`src/rtl/dsq_pcpi_ctrl_pkg.sv`:
```
// Shared encodings for the dsq PCPI controller: opcode/funct7 match values,
// funct3 operation codes and controller FSM states.
package dsq_pcpi_ctrl_pkg;

    localparam logic [6:0] DSQ_OPC    = 7'b0001011;
    localparam logic [6:0] DSQ_FUNCT7 = 7'b0000001;

    typedef enum logic [2:0] {
        F3_DSQ     = 3'b000,
        F3_DSQ_ACC = 3'b001,
        F3_ACC_CLR = 3'b010,
        F3_ACC_RD  = 3'b011,
        F3_ACC_WR  = 3'b100
    } dsq_op_e;

    typedef enum logic [1:0] {
        S_IDLE  = 2'd0,
        S_ISSUE = 2'd1,
        S_RESP  = 2'd2,
        S_GUARD = 2'd3
    } dsq_state_e;

    // Only DSQ and DSQ.ACC need the shared datapath.
    function automatic logic op_uses_dp(input dsq_op_e op);
        return (op == F3_DSQ) || (op == F3_DSQ_ACC);
    endfunction

endpackage

```
`src/rtl/dsq_pcpi_ctrl_if.sv`:
```
// Core-side PCPI bundle and controller-to-datapath dsq bundle.
// The core / controller is always the master of its respective bundle.
interface dsq_pcpi_if;
    logic        pcpi_valid;
    logic [31:0] pcpi_instr;
    logic [31:0] pcpi_rs1;
    logic [31:0] pcpi_rs2;
    logic        pcpi_wait;
    logic        pcpi_ready;
    logic        pcpi_wr;
    logic [31:0] pcpi_rd;

    modport master (output pcpi_valid, pcpi_instr, pcpi_rs1, pcpi_rs2,
                    input  pcpi_wait, pcpi_ready, pcpi_wr, pcpi_rd);
    modport slave  (input  pcpi_valid, pcpi_instr, pcpi_rs1, pcpi_rs2,
                    output pcpi_wait, pcpi_ready, pcpi_wr, pcpi_rd);
endinterface

interface dsq_dp_if;
    logic        dsq_valid;
    logic [31:0] dsq_rs1;
    logic [31:0] dsq_rs2;
    logic        dsq_ready;
    logic [31:0] dsq_rd;

    modport master (output dsq_valid, dsq_rs1, dsq_rs2,
                    input  dsq_ready, dsq_rd);
    modport slave  (input  dsq_valid, dsq_rs1, dsq_rs2,
                    output dsq_ready, dsq_rd);
endinterface

```
`src/rtl/dsq_pcpi_ctrl_insn_decode.sv`:
```
// Combinational decode of custom-0 DSQ instructions: claim decision and op.
module dsq_insn_decode
    import dsq_pcpi_ctrl_pkg::*;
#(
    parameter logic [6:0] OPC    = DSQ_OPC,
    parameter logic [6:0] FUNCT7 = DSQ_FUNCT7
) (
    input  logic        i_valid,
    input  logic [31:0] i_instr,
    output logic        o_match,
    output dsq_op_e     o_op,
    output logic        o_use_dp
);
    logic w_f3_ok;
    logic w_unused;

    // Register-index fields are irrelevant: operands arrive on rs1/rs2.
    assign w_unused = ^{i_instr[24:15], i_instr[11:7]};

    assign o_op     = dsq_op_e'(i_instr[14:12]);
    assign w_f3_ok  = (i_instr[14:12] <= 3'b100);
    assign o_match  = i_valid && (i_instr[6:0] == OPC) &&
                      (i_instr[31:25] == FUNCT7) && w_f3_ok;
    assign o_use_dp = op_uses_dp(o_op);

endmodule

```
`src/rtl/dsq_pcpi_ctrl.sv`:
```
// PCPI controller sequencing one shared dsq datapath and owning the
// distance accumulator; results return over pcpi_rd/pcpi_wr.
module dsq_pcpi_ctrl
    import dsq_pcpi_ctrl_pkg::*;
#(
    parameter int         ACC_W   = 32,
    parameter int         TIMEOUT = 16,
    parameter logic [6:0] OPC     = DSQ_OPC,
    parameter logic [6:0] FUNCT7  = DSQ_FUNCT7
) (
    input  logic         clk,
    input  logic         reset,
    dsq_pcpi_if.slave    pcpi,
    dsq_dp_if.master     dsq,
    output logic         busy,
    output logic         acc_ovf,
    output logic         timeout_err
);
    localparam int CNT_W = (TIMEOUT > 2) ? $clog2(TIMEOUT) : 1;

    dsq_state_e       r_state;
    dsq_op_e          r_op;
    logic [CNT_W-1:0] r_tmo_cnt;
    logic [ACC_W-1:0] r_acc;
    logic             r_acc_ovf;
    logic             r_tmo_err;
    logic             r_dsq_valid;
    logic [31:0]      r_dsq_rs1;
    logic [31:0]      r_dsq_rs2;
    logic             r_ready;
    logic             r_wr;
    logic [31:0]      r_rd;

    logic             w_match;
    dsq_op_e          w_op;
    logic             w_use_dp;
    logic [ACC_W:0]   w_sum;

    dsq_insn_decode #(.OPC(OPC), .FUNCT7(FUNCT7)) u_dec (
        .i_valid  (pcpi.pcpi_valid),
        .i_instr  (pcpi.pcpi_instr),
        .o_match  (w_match),
        .o_op     (w_op),
        .o_use_dp (w_use_dp)
    );

    // Carry-out of the accumulate feeds the sticky overflow flag.
    assign w_sum = {1'b0, r_acc} + {1'b0, dsq.dsq_rd[ACC_W-1:0]};

    assign pcpi.pcpi_wait  = w_match && (r_state == S_IDLE || r_state == S_ISSUE);
    assign pcpi.pcpi_ready = r_ready;
    assign pcpi.pcpi_wr    = r_wr;
    assign pcpi.pcpi_rd    = r_rd;
    assign dsq.dsq_valid   = r_dsq_valid;
    assign dsq.dsq_rs1     = r_dsq_rs1;
    assign dsq.dsq_rs2     = r_dsq_rs2;
    assign busy            = (r_state != S_IDLE);
    assign acc_ovf         = r_acc_ovf;
    assign timeout_err     = r_tmo_err;

    always_ff @(posedge clk) begin
        if (reset) begin
            r_state     <= S_IDLE;
            r_op        <= F3_DSQ;
            r_tmo_cnt   <= '0;
            r_acc       <= '0;
            r_acc_ovf   <= 1'b0;
            r_tmo_err   <= 1'b0;
            r_dsq_valid <= 1'b0;
            r_dsq_rs1   <= '0;
            r_dsq_rs2   <= '0;
            r_ready     <= 1'b0;
            r_wr        <= 1'b0;
            r_rd        <= '0;
        end else begin
            case (r_state)
                S_IDLE: begin
                    if (w_match && w_use_dp) begin
                        r_state     <= S_ISSUE;
                        r_op        <= w_op;
                        r_tmo_cnt   <= '0;
                        r_dsq_valid <= 1'b1;
                        r_dsq_rs1   <= pcpi.pcpi_rs1;
                        r_dsq_rs2   <= (w_op == F3_DSQ) ? pcpi.pcpi_rs2 : '0;
                    end else if (w_match) begin
                        r_state <= S_RESP;
                        r_ready <= 1'b1;
                        r_wr    <= 1'b1;
                        case (w_op)
                            F3_ACC_CLR: begin
                                r_rd  <= 32'(r_acc);
                                r_acc <= '0;
                            end
                            F3_ACC_WR: begin
                                r_rd  <= pcpi.pcpi_rs1;
                                r_acc <= ACC_W'(pcpi.pcpi_rs1);
                            end
                            default: r_rd <= 32'(r_acc);
                        endcase
                    end
                end
                S_ISSUE: begin
                    if (!pcpi.pcpi_valid) begin
                        // Core withdrew: abandon quietly, accumulator untouched.
                        r_state     <= S_IDLE;
                        r_dsq_valid <= 1'b0;
                        r_dsq_rs1   <= '0;
                        r_dsq_rs2   <= '0;
                    end else if (dsq.dsq_ready) begin
                        r_state     <= S_RESP;
                        r_dsq_valid <= 1'b0;
                        r_dsq_rs1   <= '0;
                        r_dsq_rs2   <= '0;
                        r_ready     <= 1'b1;
                        r_wr        <= 1'b1;
                        if (r_op == F3_DSQ_ACC) begin
                            r_acc <= w_sum[ACC_W-1:0];
                            r_rd  <= 32'(w_sum[ACC_W-1:0]);
                            if (w_sum[ACC_W]) r_acc_ovf <= 1'b1;
                        end else begin
                            r_rd <= dsq.dsq_rd;
                        end
                    end else if (r_tmo_cnt == CNT_W'(TIMEOUT - 1)) begin
                        r_state     <= S_RESP;
                        r_dsq_valid <= 1'b0;
                        r_dsq_rs1   <= '0;
                        r_dsq_rs2   <= '0;
                        r_ready     <= 1'b1;
                        r_wr        <= 1'b0;
                        r_rd        <= '0;
                        r_tmo_err   <= 1'b1;
                    end else begin
                        r_tmo_cnt <= r_tmo_cnt + 1'b1;
                    end
                end
                S_RESP: begin
                    r_state <= S_GUARD;
                    r_ready <= 1'b0;
                    r_wr    <= 1'b0;
                    r_rd    <= '0;
                end
                default: r_state <= S_IDLE;
            endcase
        end
    end

endmodule

```
`src/flat_wrapper.sv`:
```
// flat-port wrapper written by rule: the top's interface ports become plain ports
module dsq_pcpi_ctrl_flat import dsq_pcpi_ctrl_pkg::*;
#(
    parameter int         ACC_W   = 32,
    parameter int         TIMEOUT = 16,
    parameter logic [6:0] OPC     = DSQ_OPC,
    parameter logic [6:0] FUNCT7  = DSQ_FUNCT7
)
  (clk, reset, busy, acc_ovf, timeout_err, pcpi_pcpi_valid, pcpi_pcpi_instr, pcpi_pcpi_rs1, pcpi_pcpi_rs2, pcpi_pcpi_wait, pcpi_pcpi_ready, pcpi_pcpi_wr, pcpi_pcpi_rd, dsq_dsq_valid, dsq_dsq_rs1, dsq_dsq_rs2, dsq_dsq_ready, dsq_dsq_rd);
  dsq_pcpi_if pcpi_i ();
  dsq_dp_if dsq_i ();
  input  logic clk;
  input  logic reset;
  output logic busy;
  output logic acc_ovf;
  output logic timeout_err;
  input wire logic [$bits(pcpi_i.pcpi_valid)-1:0] pcpi_pcpi_valid;
  input wire logic [$bits(pcpi_i.pcpi_instr)-1:0] pcpi_pcpi_instr;
  input wire logic [$bits(pcpi_i.pcpi_rs1)-1:0] pcpi_pcpi_rs1;
  input wire logic [$bits(pcpi_i.pcpi_rs2)-1:0] pcpi_pcpi_rs2;
  output wire logic [$bits(pcpi_i.pcpi_wait)-1:0] pcpi_pcpi_wait;
  output wire logic [$bits(pcpi_i.pcpi_ready)-1:0] pcpi_pcpi_ready;
  output wire logic [$bits(pcpi_i.pcpi_wr)-1:0] pcpi_pcpi_wr;
  output wire logic [$bits(pcpi_i.pcpi_rd)-1:0] pcpi_pcpi_rd;
  output wire logic [$bits(dsq_i.dsq_valid)-1:0] dsq_dsq_valid;
  output wire logic [$bits(dsq_i.dsq_rs1)-1:0] dsq_dsq_rs1;
  output wire logic [$bits(dsq_i.dsq_rs2)-1:0] dsq_dsq_rs2;
  input wire logic [$bits(dsq_i.dsq_ready)-1:0] dsq_dsq_ready;
  input wire logic [$bits(dsq_i.dsq_rd)-1:0] dsq_dsq_rd;
  assign pcpi_i.pcpi_valid = pcpi_pcpi_valid;
  assign pcpi_i.pcpi_instr = pcpi_pcpi_instr;
  assign pcpi_i.pcpi_rs1 = pcpi_pcpi_rs1;
  assign pcpi_i.pcpi_rs2 = pcpi_pcpi_rs2;
  assign pcpi_pcpi_wait = pcpi_i.pcpi_wait;
  assign pcpi_pcpi_ready = pcpi_i.pcpi_ready;
  assign pcpi_pcpi_wr = pcpi_i.pcpi_wr;
  assign pcpi_pcpi_rd = pcpi_i.pcpi_rd;
  assign dsq_dsq_valid = dsq_i.dsq_valid;
  assign dsq_dsq_rs1 = dsq_i.dsq_rs1;
  assign dsq_dsq_rs2 = dsq_i.dsq_rs2;
  assign dsq_i.dsq_ready = dsq_dsq_ready;
  assign dsq_i.dsq_rd = dsq_dsq_rd;
  dsq_pcpi_ctrl #(.ACC_W(ACC_W), .TIMEOUT(TIMEOUT), .OPC(OPC), .FUNCT7(FUNCT7)) u_core (.clk(clk), .reset(reset), .pcpi(pcpi_i), .dsq(dsq_i), .busy(busy), .acc_ovf(acc_ovf), .timeout_err(timeout_err));
endmodule
```
`config.mk`:
```
export PLATFORM = asap7
export DESIGN_NAME = dsq_pcpi_ctrl_flat
export DESIGN_NICKNAME = d
export VERILOG_FILES = /design/src/rtl/dsq_pcpi_ctrl_pkg.sv /design/src/rtl/dsq_pcpi_ctrl_if.sv /design/src/rtl/dsq_pcpi_ctrl_insn_decode.sv /design/src/rtl/dsq_pcpi_ctrl.sv /design/src/flat_wrapper.sv
export SDC_FILE = /design/constraint.sdc
export NUM_CORES = 1
export LEC_CHECK = 0
export ABC_AREA = 1
export BUFFER_PORTS_ARGS = -buffer_cell BUFx2_ASAP7_75t_R
export CORE_ASPECT_RATIO = 0.75
export CORE_UTILIZATION = 63
export CORNER = BC
export DETAILED_ROUTE_END_ITERATION = 12
export MAX_ROUTING_LAYER = M5
export PLACE_DENSITY = 0.85
export SLEW_MARGIN = 20
export SYNTH_ARGS = -nofsm -noshare
export SYNTH_HDL_FRONTEND = slang
export SYNTH_SLANG_ARGS = --single-unit
```
`constraint.sdc`:
```
# times in ps, capacitances in fF
create_clock -name clk -period 650 [get_ports clk]
set_clock_uncertainty 10 [all_clocks]
set_input_delay 97.5 -clock clk [delete_from_list [all_inputs] [get_ports clk]]
set_output_delay 97.5 -clock clk [all_outputs]
set_load 1 [all_outputs]
```
# Word level (Yosys, flattened, before mapping)
# Index checks and enable logic that the tools add are counted.
# Widths: inputs -> output; s select.
classes:
  n_addsub: 2
  mul: 0
  n_div: 0
  order_cmp: 1
  n_eq_ne: 21
  shift: 0
  mux: 47
  bitwise_logic: 1
  reduce_logical: 20
ops:
  columns: ["operator", "count"]
  rows:
  - ["$mux 32", 17]
  - ["$pmux 32 s2", 4]
  - ["$pmux 32 s3", 1]
  - ["$add 32x32->33", 1]
  - ["$mux 4", 4]
  - ["$reduce_and 5->1", 3]
  - ["$ne 2x2->1 const B", 7]
  - ["$mux 1", 11]
  - ["$mux 2", 5]
  - ["$pmux 4 s2", 1]
  - ["$eq 7x1->1 const B", 1]
  - ["$eq 7x4->1 const B", 1]
  - ["$reduce_and 7->1", 1]
  - ["$eq 3x1->1 const B", 2]
  - ["$ne 3x3->1 const B", 2]
  - ["$pmux 1 s3", 2]
  - ["$pmux 2 s3", 1]
  - ["$logic_and 1x1->1", 5]
  - ["$add 4x1->4 const B", 1]
  - ["$eq 4x4->1 const B", 1]
  - ["$ne 4x4->1 const B", 1]
  - ["$reduce_and 2->1", 2]
  - ["$reduce_and 4->1", 1]
  - ["$reduce_bool 2->1", 2]
  - ["other kinds (14)", 15]
word_totals:
  regBits: 142
  latch_bits: 0
  ramBits: 0
  mem_bits_ro: 0
  input_bits: 132
  output_inout_bits: 103
  wordCells: 104
  mem_count: 0

# Depth between registers and ports, before layout
# Gate-level depths: netlist of run 1.
logic_depth:
  word_depth: 7
  mapped_depth: 14
  depth_no_buf: 14

# By module
# From an unflattened synthesis of run 1, not the netlist that was laid out.
hier_totals:
  hier_cells: 1495
  area_unflattened_um2: 171.053
modules_own_cells:
  columns: ["module", "n_inst", "cells_each", "area_per_inst_um2", "seq_area_each_um2"]
  rows:
  - ["dsq_pcpi_ctrl", 1, 1476, 169.215, 41.407]
  - ["dsq_insn_decode", 1, 19, 1.837, 0.000]

# Worst setup path after synthesis of run 1
# OpenSTA, ideal clock, no wires.
synth_timing:
  kind: "input to register"
  from: "in dsq_dsq_rd[0]"
  to: "reg u_core.r_acc[10]"
  setup_ps: 14.8
  arrival_time_ps: 273.7
  required_time_ps: 625.2
  setup_slack_ps: 351.5
  cell_stages: 12
  path_buffers: 0
  path_cell_list: "NAND2x1 INVx1 FAx1 INVx1 OAI21x1 NOR2x1 OAI21x1 OAI21x1 XOR2x2 NOR2x1 AO21x1 AOI21x1"
synth_via:
  elab_chain_len: 5
synth_rtl:
  columns: ["item", "line_no", "text"]
  rows:
  - ["from (decl)", "flat_wrapper.sv:29", "input wire logic [$bits(dsq_i.dsq_rd)-1:0] dsq_dsq_rd;"]
  - ["$add 32x32->33", "dsq_pcpi_ctrl.sv:48", "assign w_sum = {1'b0, r_acc} + {1'b0, dsq.dsq_rd[ACC_W-1:0]};"]
  - ["$mux 32", "dsq_pcpi_ctrl.sv:116", "if (r_op == F3_DSQ_ACC) begin"]
  - ["$mux 32", "dsq_pcpi_ctrl.sv:109", "end else if (dsq.dsq_ready) begin"]
  - ["$mux 32", "dsq_pcpi_ctrl.sv:103", "if (!pcpi.pcpi_valid) begin"]
  - ["$pmux 32 s2", "dsq_pcpi_ctrl.sv:76", "case (r_state)"]
  - ["to (signal assigned)", "dsq_pcpi_ctrl.sv:96", "r_acc <= ACC_W'(pcpi.pcpi_rs1);"]
  - ["to (signal assigned)", "dsq_pcpi_ctrl.sv:117", "r_acc <= w_sum[ACC_W-1:0];"]
  - ["to (decl)", "dsq_pcpi_ctrl.sv:24", "logic [ACC_W-1:0] r_acc;"]
# No other way between the ends. The select of a mux whose other input is x is not followed.
# A chain may end at the register's enable or synchronous reset.

# Worst setup path in the final report of run 1
layout_timing:
  from: "in pcpi_pcpi_instr[14]"
  to: "reg u_core.r_dsq_rs1[19], in the netlist u_core.dsq.dsq_rs1[19]"
layout_via:
  elab_chain_len: 5
layout_rtl:
  columns: ["item", "line_no", "text"]
  rows:
  - ["from (decl)", "flat_wrapper.sv:18", "input wire logic [$bits(pcpi_i.pcpi_instr)-1:0] pcpi_pcpi_instr;"]
  - ["$le 3x3->1, or another cell as far along", "dsq_pcpi_ctrl_insn_decode.sv:21", "assign w_f3_ok = (i_instr[14:12] <= 3'b100);"]
  - ["$logic_and 1x1->1 / $logic_or 1x1->1 (equally long branches)", "dsq_pcpi_ctrl_insn_decode.sv:23, dsq_pcpi_ctrl_pkg.sv:25", null]
  - ["$logic_and 1x1->1 (*)", "dsq_pcpi_ctrl.sv:78", "if (w_match && w_use_dp) begin"]
  - ["$ne 2x2->1 (no line) (*)", null, null]
  - ["$reduce_and 3->1 (no line) (*)", null, null]
  - ["to (signal assigned)", "dsq_pcpi_ctrl.sv:83", "r_dsq_rs1 <= pcpi.pcpi_rs1;"]
  - ["to (decl)", "dsq_pcpi_ctrl.sv:28", "logic [31:0] r_dsq_rs1;"]
# Every way passes the cells marked *; elsewhere a longest branch is shown, timed or not.

==> reports/summary.txt, run 1 <==
run status -> complete, no violations
clock sinks -> 142
hold_buf cts -> 0
CP Cell Sequence -> BUFx2, INVx1, AND3x1, NAND3x1, NOR2x1, BUFx3, AND2x2, AO21x1, AND2x2
pwr dens -> 4120 nW/um2
unrepaired setup endpoints after global routing -> false
Worst EP arrival -> 418 ps
H-tree depth -> 4
drc violations -> 0
Tcrit/Tclk final -> 0.572
final-report hold violation count -> 0
dominant cell type by count on the critical path -> AND2x2
total track usage -> 0.192
Resized cells post-CTS -> 0
Slew HR -> 0.274
Avg Inst Size Synth -> 0.110 um2
Routed M2 length -> 1500 um
Netlist cell types -> 33
first-pass GRT wire length -> 6590 um
fin crit period -> 372 ps
routed wire length -> 4240 um
M3 WL -> 2000 um
CP max FO -> 36
wire length per cell -> 2.26 um
M4 WL -> 579 um
syn nets -> 1729
setup slack after layout -> 278 ps
Skew-Pair Late Insertion Delay -> 65 ps
max incr delay on CP -> 69 ps
Core ar. -> 275 um2
Tightest Pin Transition -> 232 ps
Yosys top cell by area -> DFFHQNx1
largest net degree at the start of global routing -> 85
Synth Flop Type -> DFFHQNx1
grt ovf -> 0
Die Y -> 16.4 um
Root Buffer -> BUFx4
Max clock buf depth -> 2
Worst VDD drop -> 2.36 mV
pre-CTS setup slack -> 223 ps
max-cap violations -> 0
Post-CTS Setup Bufs -> 0
HPWL Detailed -> 3250 um
Ys Warns -> 1
1st-pass router iterations -> 4
post-synthesis sequential area ratio -> 0.236
via count -> 14.0k
Synth top cells by count -> 237 x INVx1, 175 x NAND2x1, 156 x OAI21x1
CP max-delay cell -> NOR2x1
most common cell in the netlist -> INVx1
First DRT Iteration DRCs -> 211
post-synthesis instance area -> 175 um2
Post-Route Setup TNS -> 0 ps
Leakage -> 141 nW
Yosys top cell area share -> 0.236
Final ANT Viol Nets -> 0
Mapped Cells -> 1596
Setup-failing EPs final -> 0
critical path required time -> 696 ps
RePlAce Congestion -> 0.724
die area -> 350 um2
vias in the first global route -> 12.9k
Hold Path Class -> flip-flop to flip-flop
final core utilization -> 0.712
cts bufs inserted -> 17
ant diodes -> 0
share of cells above drive strength 1 -> 0.312
Reg clk slew, reported paths -> 14 ps
CP endpoint kind -> flip-flop
f_max -> 2.69 GHz
DR vias/cell -> 7.45
fillcell total -> 1462
die width -> 21.3 um
Layout area overhead -> 11.7%
worst setup path class -> input pin to flip-flop
Worst setup SP type -> input pin
initial core utilization -> 0.637
Crit path max-delay family -> simple AND/OR/NAND/NOR gates
nets -> 1892
Bufs and invs on worst path -> 3
CTS tree -> done
flops & latches, synth -> 142
Placement Rows -> 53
I/O Buffers -> 219
FFs w/ async S/R, synth -> 0
largest cells by area after synthesis -> DFFHQNx1 24%, OAI21x1 10%, AOI21x1 9.6%, NAND2x1 8.7%, AO21x1 7.3%
fin. max-slew vios -> 0
I/O Pins -> 235
[cells in the final DEF, fill, tap and decap left out, types with 4 or more instances in the layout]
master and instances:
BUFx3 6, INVx5 4, CKINVDCx6p67 4, BUFx10 16, AND3x1 54, AOI21x1 145
INVx2 5, INVx1 236, AND4x1 4, OA21x2 55, OAI21x1 156, XOR2x2 42
BUFx2 219, AO21x1 146, DFFHQNx1 142, NAND2x2 4, AND2x2 142, NAND3x1 11
NOR2x1 138, NOR2x2 9, NAND2x1 175, XNOR2x2 25
[through the flow]
stage | total power [W] | cell area, um2 | std cells | hold WS [ps]
4_1_cts | 0.000805 | 195 | 1876 | 26.9
3_5_place_dp | 0.000434 | 188 | 1844 | 26.7
5_1_grt | 0.000821 | 196 | 1878 | 28.1
6_report | 0.000807 | 196 | 1878 | 26.7
2_1_floorplan | 0.000407 | 175 | 1596 | 25.3
3_3_place_gp | 0.000434 | 188 | 1844 | 26.3
[metal layers]
metal | up-vias | share of wire | track usage
M1 | 5400 | - | -
M2 | 7408 | 0.35 | 0.334
M3 | 1028 | 0.47 | 0.294
M4 | 152 | 0.14 | 0.0560
M5 | 0 | 0.039 | 0.0338
M6 | 0 | 0 | -
M7 | - | 0 | -
[final timing paths]
| path | from | to | slack, ps | cells after the start |
|---|---|---|---|---|
| worst max register to register | u_core.r_state[0] | u_core.r_acc[21] | 289 | 7 |
| worst max-delay path | pcpi_pcpi_instr[14] | u_core.dsq.dsq_rs1[19] | 278 | 9 |
| worst min-delay path | u_core.r_tmo_cnt[3] | u_core.r_tmo_cnt[3] | 27 | 1 |
| worst min register to register | u_core.r_tmo_cnt[3] | u_core.r_tmo_cnt[3] | 27 | 1 |
[kinds of logic (layout without fill, tap and decap cells)]
| logic type | Yosys count | in the layout | share of synthesized area |
|---|---|---|---|
| and+or+nand+nor | 543 | 543 | 0.282 |
| AOI/OAI and AO/OA | 513 | 513 | 0.314 |
| DFF | 142 | 142 | 0.236 |
| xor gates and xnor gates | 67 | 67 | 0.0613 |
| buffers and inverters | 330 | 506 | 0.105 |
| adders and majority gates | 1 | 1 | 0.00116 |
[state kept, by name, summed over array words and instances (netlist names)]
signal and count:
u_core.acc_ovf 1, u_core.dsq.dsq_rs1 32, u_core.dsq.dsq_rs2 32, u_core.dsq.dsq_valid 1, u_core.pcpi.pcpi_rd 32, u_core.pcpi.pcpi_ready 1
u_core.pcpi.pcpi_wr 1, u_core.r_acc 32, u_core.r_op 3, u_core.r_state 2, u_core.r_tmo_cnt 4, u_core.timeout_err 1
[layout make-up]
class,count,area (um2),area share
multi-input cells,1124,116,0.590
flip-flops and latches,142,41.4,0.212
repair buffers,230,17.6,0.0898
inverters,244,10.8,0.0553
clock buffers,19,4.24,0.0217
well taps,106,3.09,0.0158
clock inverters,13,3.03,0.0155
[where the power goes]
part	total [W]	internal (W)	switching [W]
sequential	0.000329	0.000329	0.0000000298
combinational	0.0000966	0.0000374	0.0000591
clock	0.000382	0.000206	0.000176
Note: power is estimated with default switching activity, not from simulation.
==> inputs of run 2 (changes only) <==
--- a/config.mk
+++ b/config.mk
@@ -8,11 +8,11 @@
 export ABC_AREA = 1
 export BUFFER_PORTS_ARGS = -buffer_cell BUFx2_ASAP7_75t_R
 export CORE_ASPECT_RATIO = 0.75
-export CORE_UTILIZATION = 63
+export CORE_UTILIZATION = 58
 export CORNER = BC
 export DETAILED_ROUTE_END_ITERATION = 12
 export MAX_ROUTING_LAYER = M5
-export PLACE_DENSITY = 0.85
+export PLACE_DENSITY = 0.79
 export SLEW_MARGIN = 20
 export SYNTH_ARGS = -nofsm -noshare
 export SYNTH_HDL_FRONTEND = slang
==> constraint.sdc (replaced) <==
# times in ps, capacitances in fF
create_clock -name clk -period 385 [get_ports clk]
set_clock_uncertainty 10 [all_clocks]
set_input_delay 57.75 -clock clk [delete_from_list [all_inputs] [get_ports clk]]
set_output_delay 57.75 -clock clk [all_outputs]
set_load 1 [all_outputs]
==> run 2 against run 1 <==
  * Flip-flop and latch count stayed put
  * Final cell count is 0.85% higher
  * Final area is 0.30% higher
  * Clock power is 81% higher
  * Sequential power is 69% higher
  * Core utilization is 5.2 points lower
  * First-iteration DRC count is 3.8% higher
  * Via count is 1.2% lower
  * Critical path depth is 1 lower
  * Sequential share of layout area is 0.063 points lower
==> reports/summary.txt, run 2 (same netlist as run 1, synthesis figures left out) <==
run status -> complete, no violations
Root Buffer -> BUFx4
max-cap violations -> 0 (unchanged)
Hold Crit Start -> pcpi_pcpi_instr[12]
fin crit period -> 314 ps
clock sinks -> 142 (unchanged)
Core ar. -> 298 um2 (+8.1%)
Die Y -> 17.1 um (+3.7%)
Skew-Pair Late Insertion Delay -> 64 ps (about the same)
wire length per cell -> 2.21 um (-2.2%)
cts bufs inserted -> 17 (unchanged)
via count -> 13.8k (-1.2%)
Reg clk slew, reported paths -> 13 ps (about the same)
critical path required time -> 430 ps (-266 ps)
commonest non-fill, non-tap cell in the layout -> INVx1
commonest cells after routing, fill and taps aside -> 236 x INVx1, 220 x BUFx2, 175 x NAND2x1, 156 x OAI21x1, 146 x AO21x1
die width -> 22.1 um (+3.8%)
total track usage -> 0.175 (-0.0169)
Leakage -> 142 nW (+1.2%)
DR vias/cell -> 7.29 (-2.1%)
R2R Path Start -> u_core.r_state[1]
Slew HR -> 0.251 (-0.0222)
Post-CTS Setup Bufs -> 0 (unchanged)
CP max FO -> 20 (-44%)
drc violations -> 0 (unchanged)
1st-pass router iterations -> 5 (+1)
Post-Route Setup TNS -> 0 ps (unchanged)
M4 WL -> 517 um (-11%)
HPWL Detailed -> 3350 um (+3.3%)
Final ANT Viol Nets -> 0 (unchanged)
Setup-failing EPs final -> 0 (unchanged)
ant diodes -> 0 (unchanged)
grt ovf -> 0 (unchanged)
Worst VDD drop -> 3.40 mV (+44%)
unrepaired setup endpoints after global routing -> false
CTS tree -> done
final-report hold violation count -> 0 (unchanged)
I/O Buffers -> 219 (unchanged)
M3 WL -> 1900 um (-4.8%)
Tightest Pin Transition -> 240 ps (+7.11 ps)
Tcrit/Tclk final -> 0.815
I/O Pins -> 235 (unchanged)
Hold Path Stages -> 2 (+1)
CP endpoint kind -> flip-flop
H-tree depth -> 4 (unchanged)
worst setup path class -> flip-flop to flip-flop
reg2reg setup slack -> 71 ps (-218 ps)
fin. max-slew vios -> 0 (unchanged)
Worst Hold End -> u_core.r_op[0]
r2r worst-path depth -> 8 (+1)
pwr dens -> 7180 nW/um2 (+74%)
Max clock buf depth -> 2 (unchanged)
Placement Rows -> 55 (+3.8%)
initial core utilization -> 0.589 (-0.0480)
first-pass GRT wire length -> 6430 um (-2.5%)
Worst setup SP type -> flip-flop
share of cells above drive strength 1 -> 0.316 (+0.00463)
fillcell total -> 1656 (+13%)
Routed M2 length -> 1570 um (+4.7%)
Worst EP arrival -> 359 ps (-59 ps)
Hold Slack -> 8.28 ps (-18.4 ps)
First DRT Iteration DRCs -> 219 (+3.8%)
f_max -> 3.19 GHz
Pwr Total -> 0.00141 W (+74%)
Hold Path Class -> input pin to flip-flop
vias in the first global route -> 12.7k (-1.2%)
largest net degree at the start of global routing -> 64 (-25%)
RePlAce Congestion -> 0.692 (-4.4%)
Layout area overhead -> 12.0%
FF-to-FF End -> u_core.dsq.dsq_rs2[4]
die area -> 377 um2 (+7.7%)
nets -> 1904 (+0.63%)
routed wire length -> 4180 um (-1.4%)
run 2: cell count changes in the layout (fill, tap and decap cells not counted), sizes merged:
cell,delta
BUF,+14
CKINVDC,-4
INV,+2
run 2: area by class of cell:
| class | instances | area (um2) | area share |
|---|---|---|---|
| multi-input combinational | 1124 | 116 | 0.589 |
| sequential | 142 | 41.4 | 0.211 |
| timing repair buffer | 242 | 18.3 | 0.0933 |
| inverter | 244 | 10.8 | 0.0552 |
| clock buffer | 21 | 5.12 | 0.0261 |
| tap | 110 | 3.21 | 0.0163 |
| clock inverter | 11 | 1.88 | 0.00958 |
run 2: worst max-delay path, cell delays in order (launching register included):
cell	delay, ps
DFFHQNx1	62
INVx3	12
NOR2x2	15
INVx3	22
OR4x2	46
NAND2x1	63
BUFx6f	32
AO21x1	17
AND2x2	14
run 2: metal layers:
metal	share of wire	up-vias	track usage
M4	0.12	161	0.0422
M6	0	0	-
M3	0.46	914	0.261
M2	0.37	7317	0.317
M1	-	5424	-
M5	0.046	0	0.0345
M7	0	-	-
run 2: worst max path at each step:
| stage | start | end | slack [ps] | cells past startpoint |
|---|---|---|---|---|
| final | u_core.r_state[1] | u_core.dsq.dsq_rs2[4] | 71 | 8 |
| after global routing | u_core.r_state[1] | u_core.dsq.dsq_rs2[27] | 66 | 8 |
| after global placement | pcpi_pcpi_instr[14] | u_core.dsq.dsq_rs2[0] | 74 | 9 |
| after floorplan | u_core.r_acc[0] | u_core.r_acc[10] | 123 | 13 |
| after detailed placement | pcpi_pcpi_instr[14] | u_core.dsq.dsq_rs2[27] | 72 | 9 |
| after CTS | u_core.r_state[1] | u_core.dsq.dsq_rs2[30] | 76 | 8 |
run 2: what timing repair did:
item,in CTS,in global routing
hold endpoints to repair,0,1
gates resized for setup,0,0
hold buffers,0,1
run 2: where the power goes:
group          switching [W]  internal, W
combinational      0.0000993    0.0000617
sequential      0.0000000504     0.000556
clock               0.000283     0.000409
total               0.000382      0.00103
run 2: per-stage QoR:
step	cell area, um2	cells	util	setup slack (ps)
after global placement	189	1861	0.636	73.9
after global routing	196	1894	0.660	65.9
after detailed placement	189	1861	0.636	72.0
after floorplan	175	1596	-	123
final	196	1894	0.660	71.3
after CTS	196	1893	0.660	76.1
==> inputs of run 3 (changes only) <==
==> constraint.sdc (replaced) <==
# times in ps, capacitances in fF
create_clock -name clk -period 330 [get_ports clk]
set_clock_uncertainty 10 [all_clocks]
set_input_delay 49.5 -clock clk [delete_from_list [all_inputs] [get_ports clk]]
set_output_delay 49.5 -clock clk [all_outputs]
set_load 1 [all_outputs]
==> run 3 against run 2 <==
  * Largest power group unchanged
  * Flip-flop and latch count did not move
  * Largest cell class unchanged
  * Final cell count stayed put
  * Clock-buffer cell count rose by 1
  * Critical path type unchanged
  * Critical path depth grew 4
  * First-iteration DRC count shrank 5.5%
  * Hold slack got worse by 1.1 ps
  * Critical endpoint is now u_core.r_acc[14]
  * Register-to-register slack worse by 27 ps
==> reports/summary.txt, run 3 (same netlist as run 1, synthesis figures left out) <==
run status -> complete, no violations
Inst Count DP -> 1860 (-0.054%)
Net Sw Frac -> 0.266 (-0.00592)
routed wire length -> 4150 um (-0.79%)
Register Area -> 41.4 um2 (unchanged)
Skew-Pair Late Insertion Delay -> 66 ps (about the same)
Max clock buf depth -> 2 (unchanged)
fillcell total -> 1645 (-0.66%)
Placement Rows -> 55 (unchanged)
CP Cell Sequence -> INVx1, NAND2x1, INVx1, FAx1, NOR2x1, NAND2x1, AOI21x1, NAND2x1, NAND2x1, AND2x2, OR4x1, AOI21x1
Setup-failing EPs final -> 0 (unchanged)
Leakage -> 142 nW (-0.16%)
HPWL Detailed -> 3330 um (-0.63%)
Routed M2 length -> 1550 um (-1.3%)
Die Y -> 17.1 um (unchanged)
clock sinks -> 142 (unchanged)
I/O Pins -> 235 (unchanged)
max incr delay on CP -> 46 ps (-17 ps)
Reg clk slew, reported paths -> 15 ps (+2 ps)
Tcrit/Tclk final -> 0.864 (+0.0496)
I/O Buffers -> 219 (unchanged)
dpl cell area -> 189 um2 (+0.11%)
1st-pass router iterations -> 4 (-1)
nets -> 1904 (unchanged)
total track usage -> 0.175 (about the same)
H-tree depth -> 4 (unchanged)
First DRT Iteration DRCs -> 207 (-5.5%)
Layout area overhead -> 11.9% (about the same)
drc violations -> 0 (unchanged)
max-cap violations -> 0 (unchanged)
unrepaired setup endpoints after global routing -> false
share of cells above drive strength 1 -> 0.316 (unchanged)
Worst setup SP type -> flip-flop
vias in the first global route -> 12.7k (-0.063%)
worst setup path class -> flip-flop to flip-flop
commonest cells after routing, fill and taps aside -> 236 x INVx1, 221 x BUFx2, 175 x NAND2x1, 156 x OAI21x1, 146 x AO21x1
Hold Path Class -> input pin to flip-flop
CTS tree -> done
Worst EP arrival -> 330 ps (-29 ps)
fin crit period -> 285 ps (-28.4 ps)
wire length per cell -> 2.19 um (-0.79%)
CP endpoint kind -> flip-flop
Finished Cell Area -> 196 um2 (about the same)
Clk network pwr share -> 0.475 (-0.016)
Final ANT Viol Nets -> 0 (unchanged)
first-pass GRT wire length -> 6430 um (about the same)
DR vias/cell -> 7.21 (-1.2%)
f_max -> 3.51 GHz (+10%)
final cell count without fillers -> 1894 (unchanged)
Hold Slack -> 7.21 ps (-1.07 ps)
critical path required time -> 374 ps (-56 ps)
sw power -> 0.000424 W (+11%)
Worst VDD drop -> 4.18 mV (+23%)
M3 WL -> 1920 um (+0.63%)
commonest non-fill, non-tap cell in the layout -> INVx1
die width -> 22.1 um (unchanged)
M4 WL -> 511 um (-1.2%)
grt ovf -> 0 (unchanged)
Slew HR -> 0.452 (+0.200)
Pint -> 0.00117 W (+14%)
Post-CTS Setup Bufs -> 0 (unchanged)
pwr dens -> 8140 nW/um2 (+13%)
fin. max-slew vios -> 0 (unchanged)
combinational power share -> 0.119 (+0.005)
sequential share of power -> 0.406 (+0.011)
initial core utilization -> 0.589 (unchanged)
Root Buffer -> BUFx4
hold_buf cts -> 2 (+2)
via count -> 13.7k (-1.2%)
dominant cell type by count on the critical path -> NAND2x1
die area -> 377 um2 (unchanged)
area occupied by multi-input gates -> 116 um2 (unchanged)
cts bufs inserted -> 17 (unchanged)
Post-Route Setup TNS -> 0 ps (unchanged)
largest net degree at the start of global routing -> 68 (+6.3%)
Core ar. -> 298 um2 (unchanged)
CP max-delay cell -> DFFHQNx1
Pwr Total -> 0.00160 W (+13%)
Tightest Pin Transition -> 175 ps (-64.1 ps)
Resized cells post-CTS -> 0 (unchanged)
final-report hold violation count -> 0 (unchanged)
ant diodes -> 0 (unchanged)
CP max FO -> 3 (-85%)
RePlAce Congestion -> 0.671 (-3.0%)
run 3: per-layer routing:
layer / track usage / vias to the layer above / part of all wire
M6: - / 0 / 0
M2: 0.318 / 7215 / 0.37
M3: 0.263 / 849 / 0.46
M1: - / 5424 / -
M7: - / - / 0
M5: 0.0326 / 0 / 0.042
M4: 0.0405 / 163 / 0.12
run 3: worst max-delay path, delay by kind of cell, from the launching register on:
| family | cells | cell delay (ps) |
|---|---|---|
| adder cells (fa/ha/maj) | 1 | 30 |
| flip-flops | 1 | 46 |
| buffers and inverters | 2 | 29 |
| AO/OA/AOI/OAI | 2 | 23 |
| AND/OR/NAND/NOR | 7 | 135 |
run 3: power groups by stage:
stage	clock network, W	registers (W)	logic [W]
floorplan	0	0.000670	0.000131
global placement	0	0.000670	0.000186
detailed placement	0	0.000670	0.000188
CTS	0.000761	0.000650	0.000189
global route	0.000781	0.000648	0.000196
finish	0.000759	0.000649	0.000189
run 3: final timing paths:
kind	depth (start not counted)	endpoint	from	slack, ps
hold / removal	4	u_core.pcpi.pcpi_rd[24]	dsq_dsq_rd[24]	7
hold reg to reg	1	u_core.acc_ovf	u_core.acc_ovf	26
setup / recovery	12	u_core.r_acc[14]	u_core.r_acc[0]	45
setup reg to reg	12	u_core.r_acc[14]	u_core.r_acc[0]	45
run 3: stage by stage:
step / util / worst slack, ps
6_report: 0.659 / 44.8
5_1_grt: 0.659 / 33.3
4_1_cts: 0.659 / 48.7
3_5_place_dp: 0.637 / 40.0
3_3_place_gp: 0.637 / 42.6
2_1_floorplan: - / 68.0
run 3: cell type report:
cell class              instances  share of cell area
flip-flops and latches        142               0.211
repair buffers                242              0.0948
inverters                     244              0.0552
clock inverters                10             0.00832
clock buffers                  22              0.0252
multi-input cells            1124               0.589
well taps                     110              0.0163
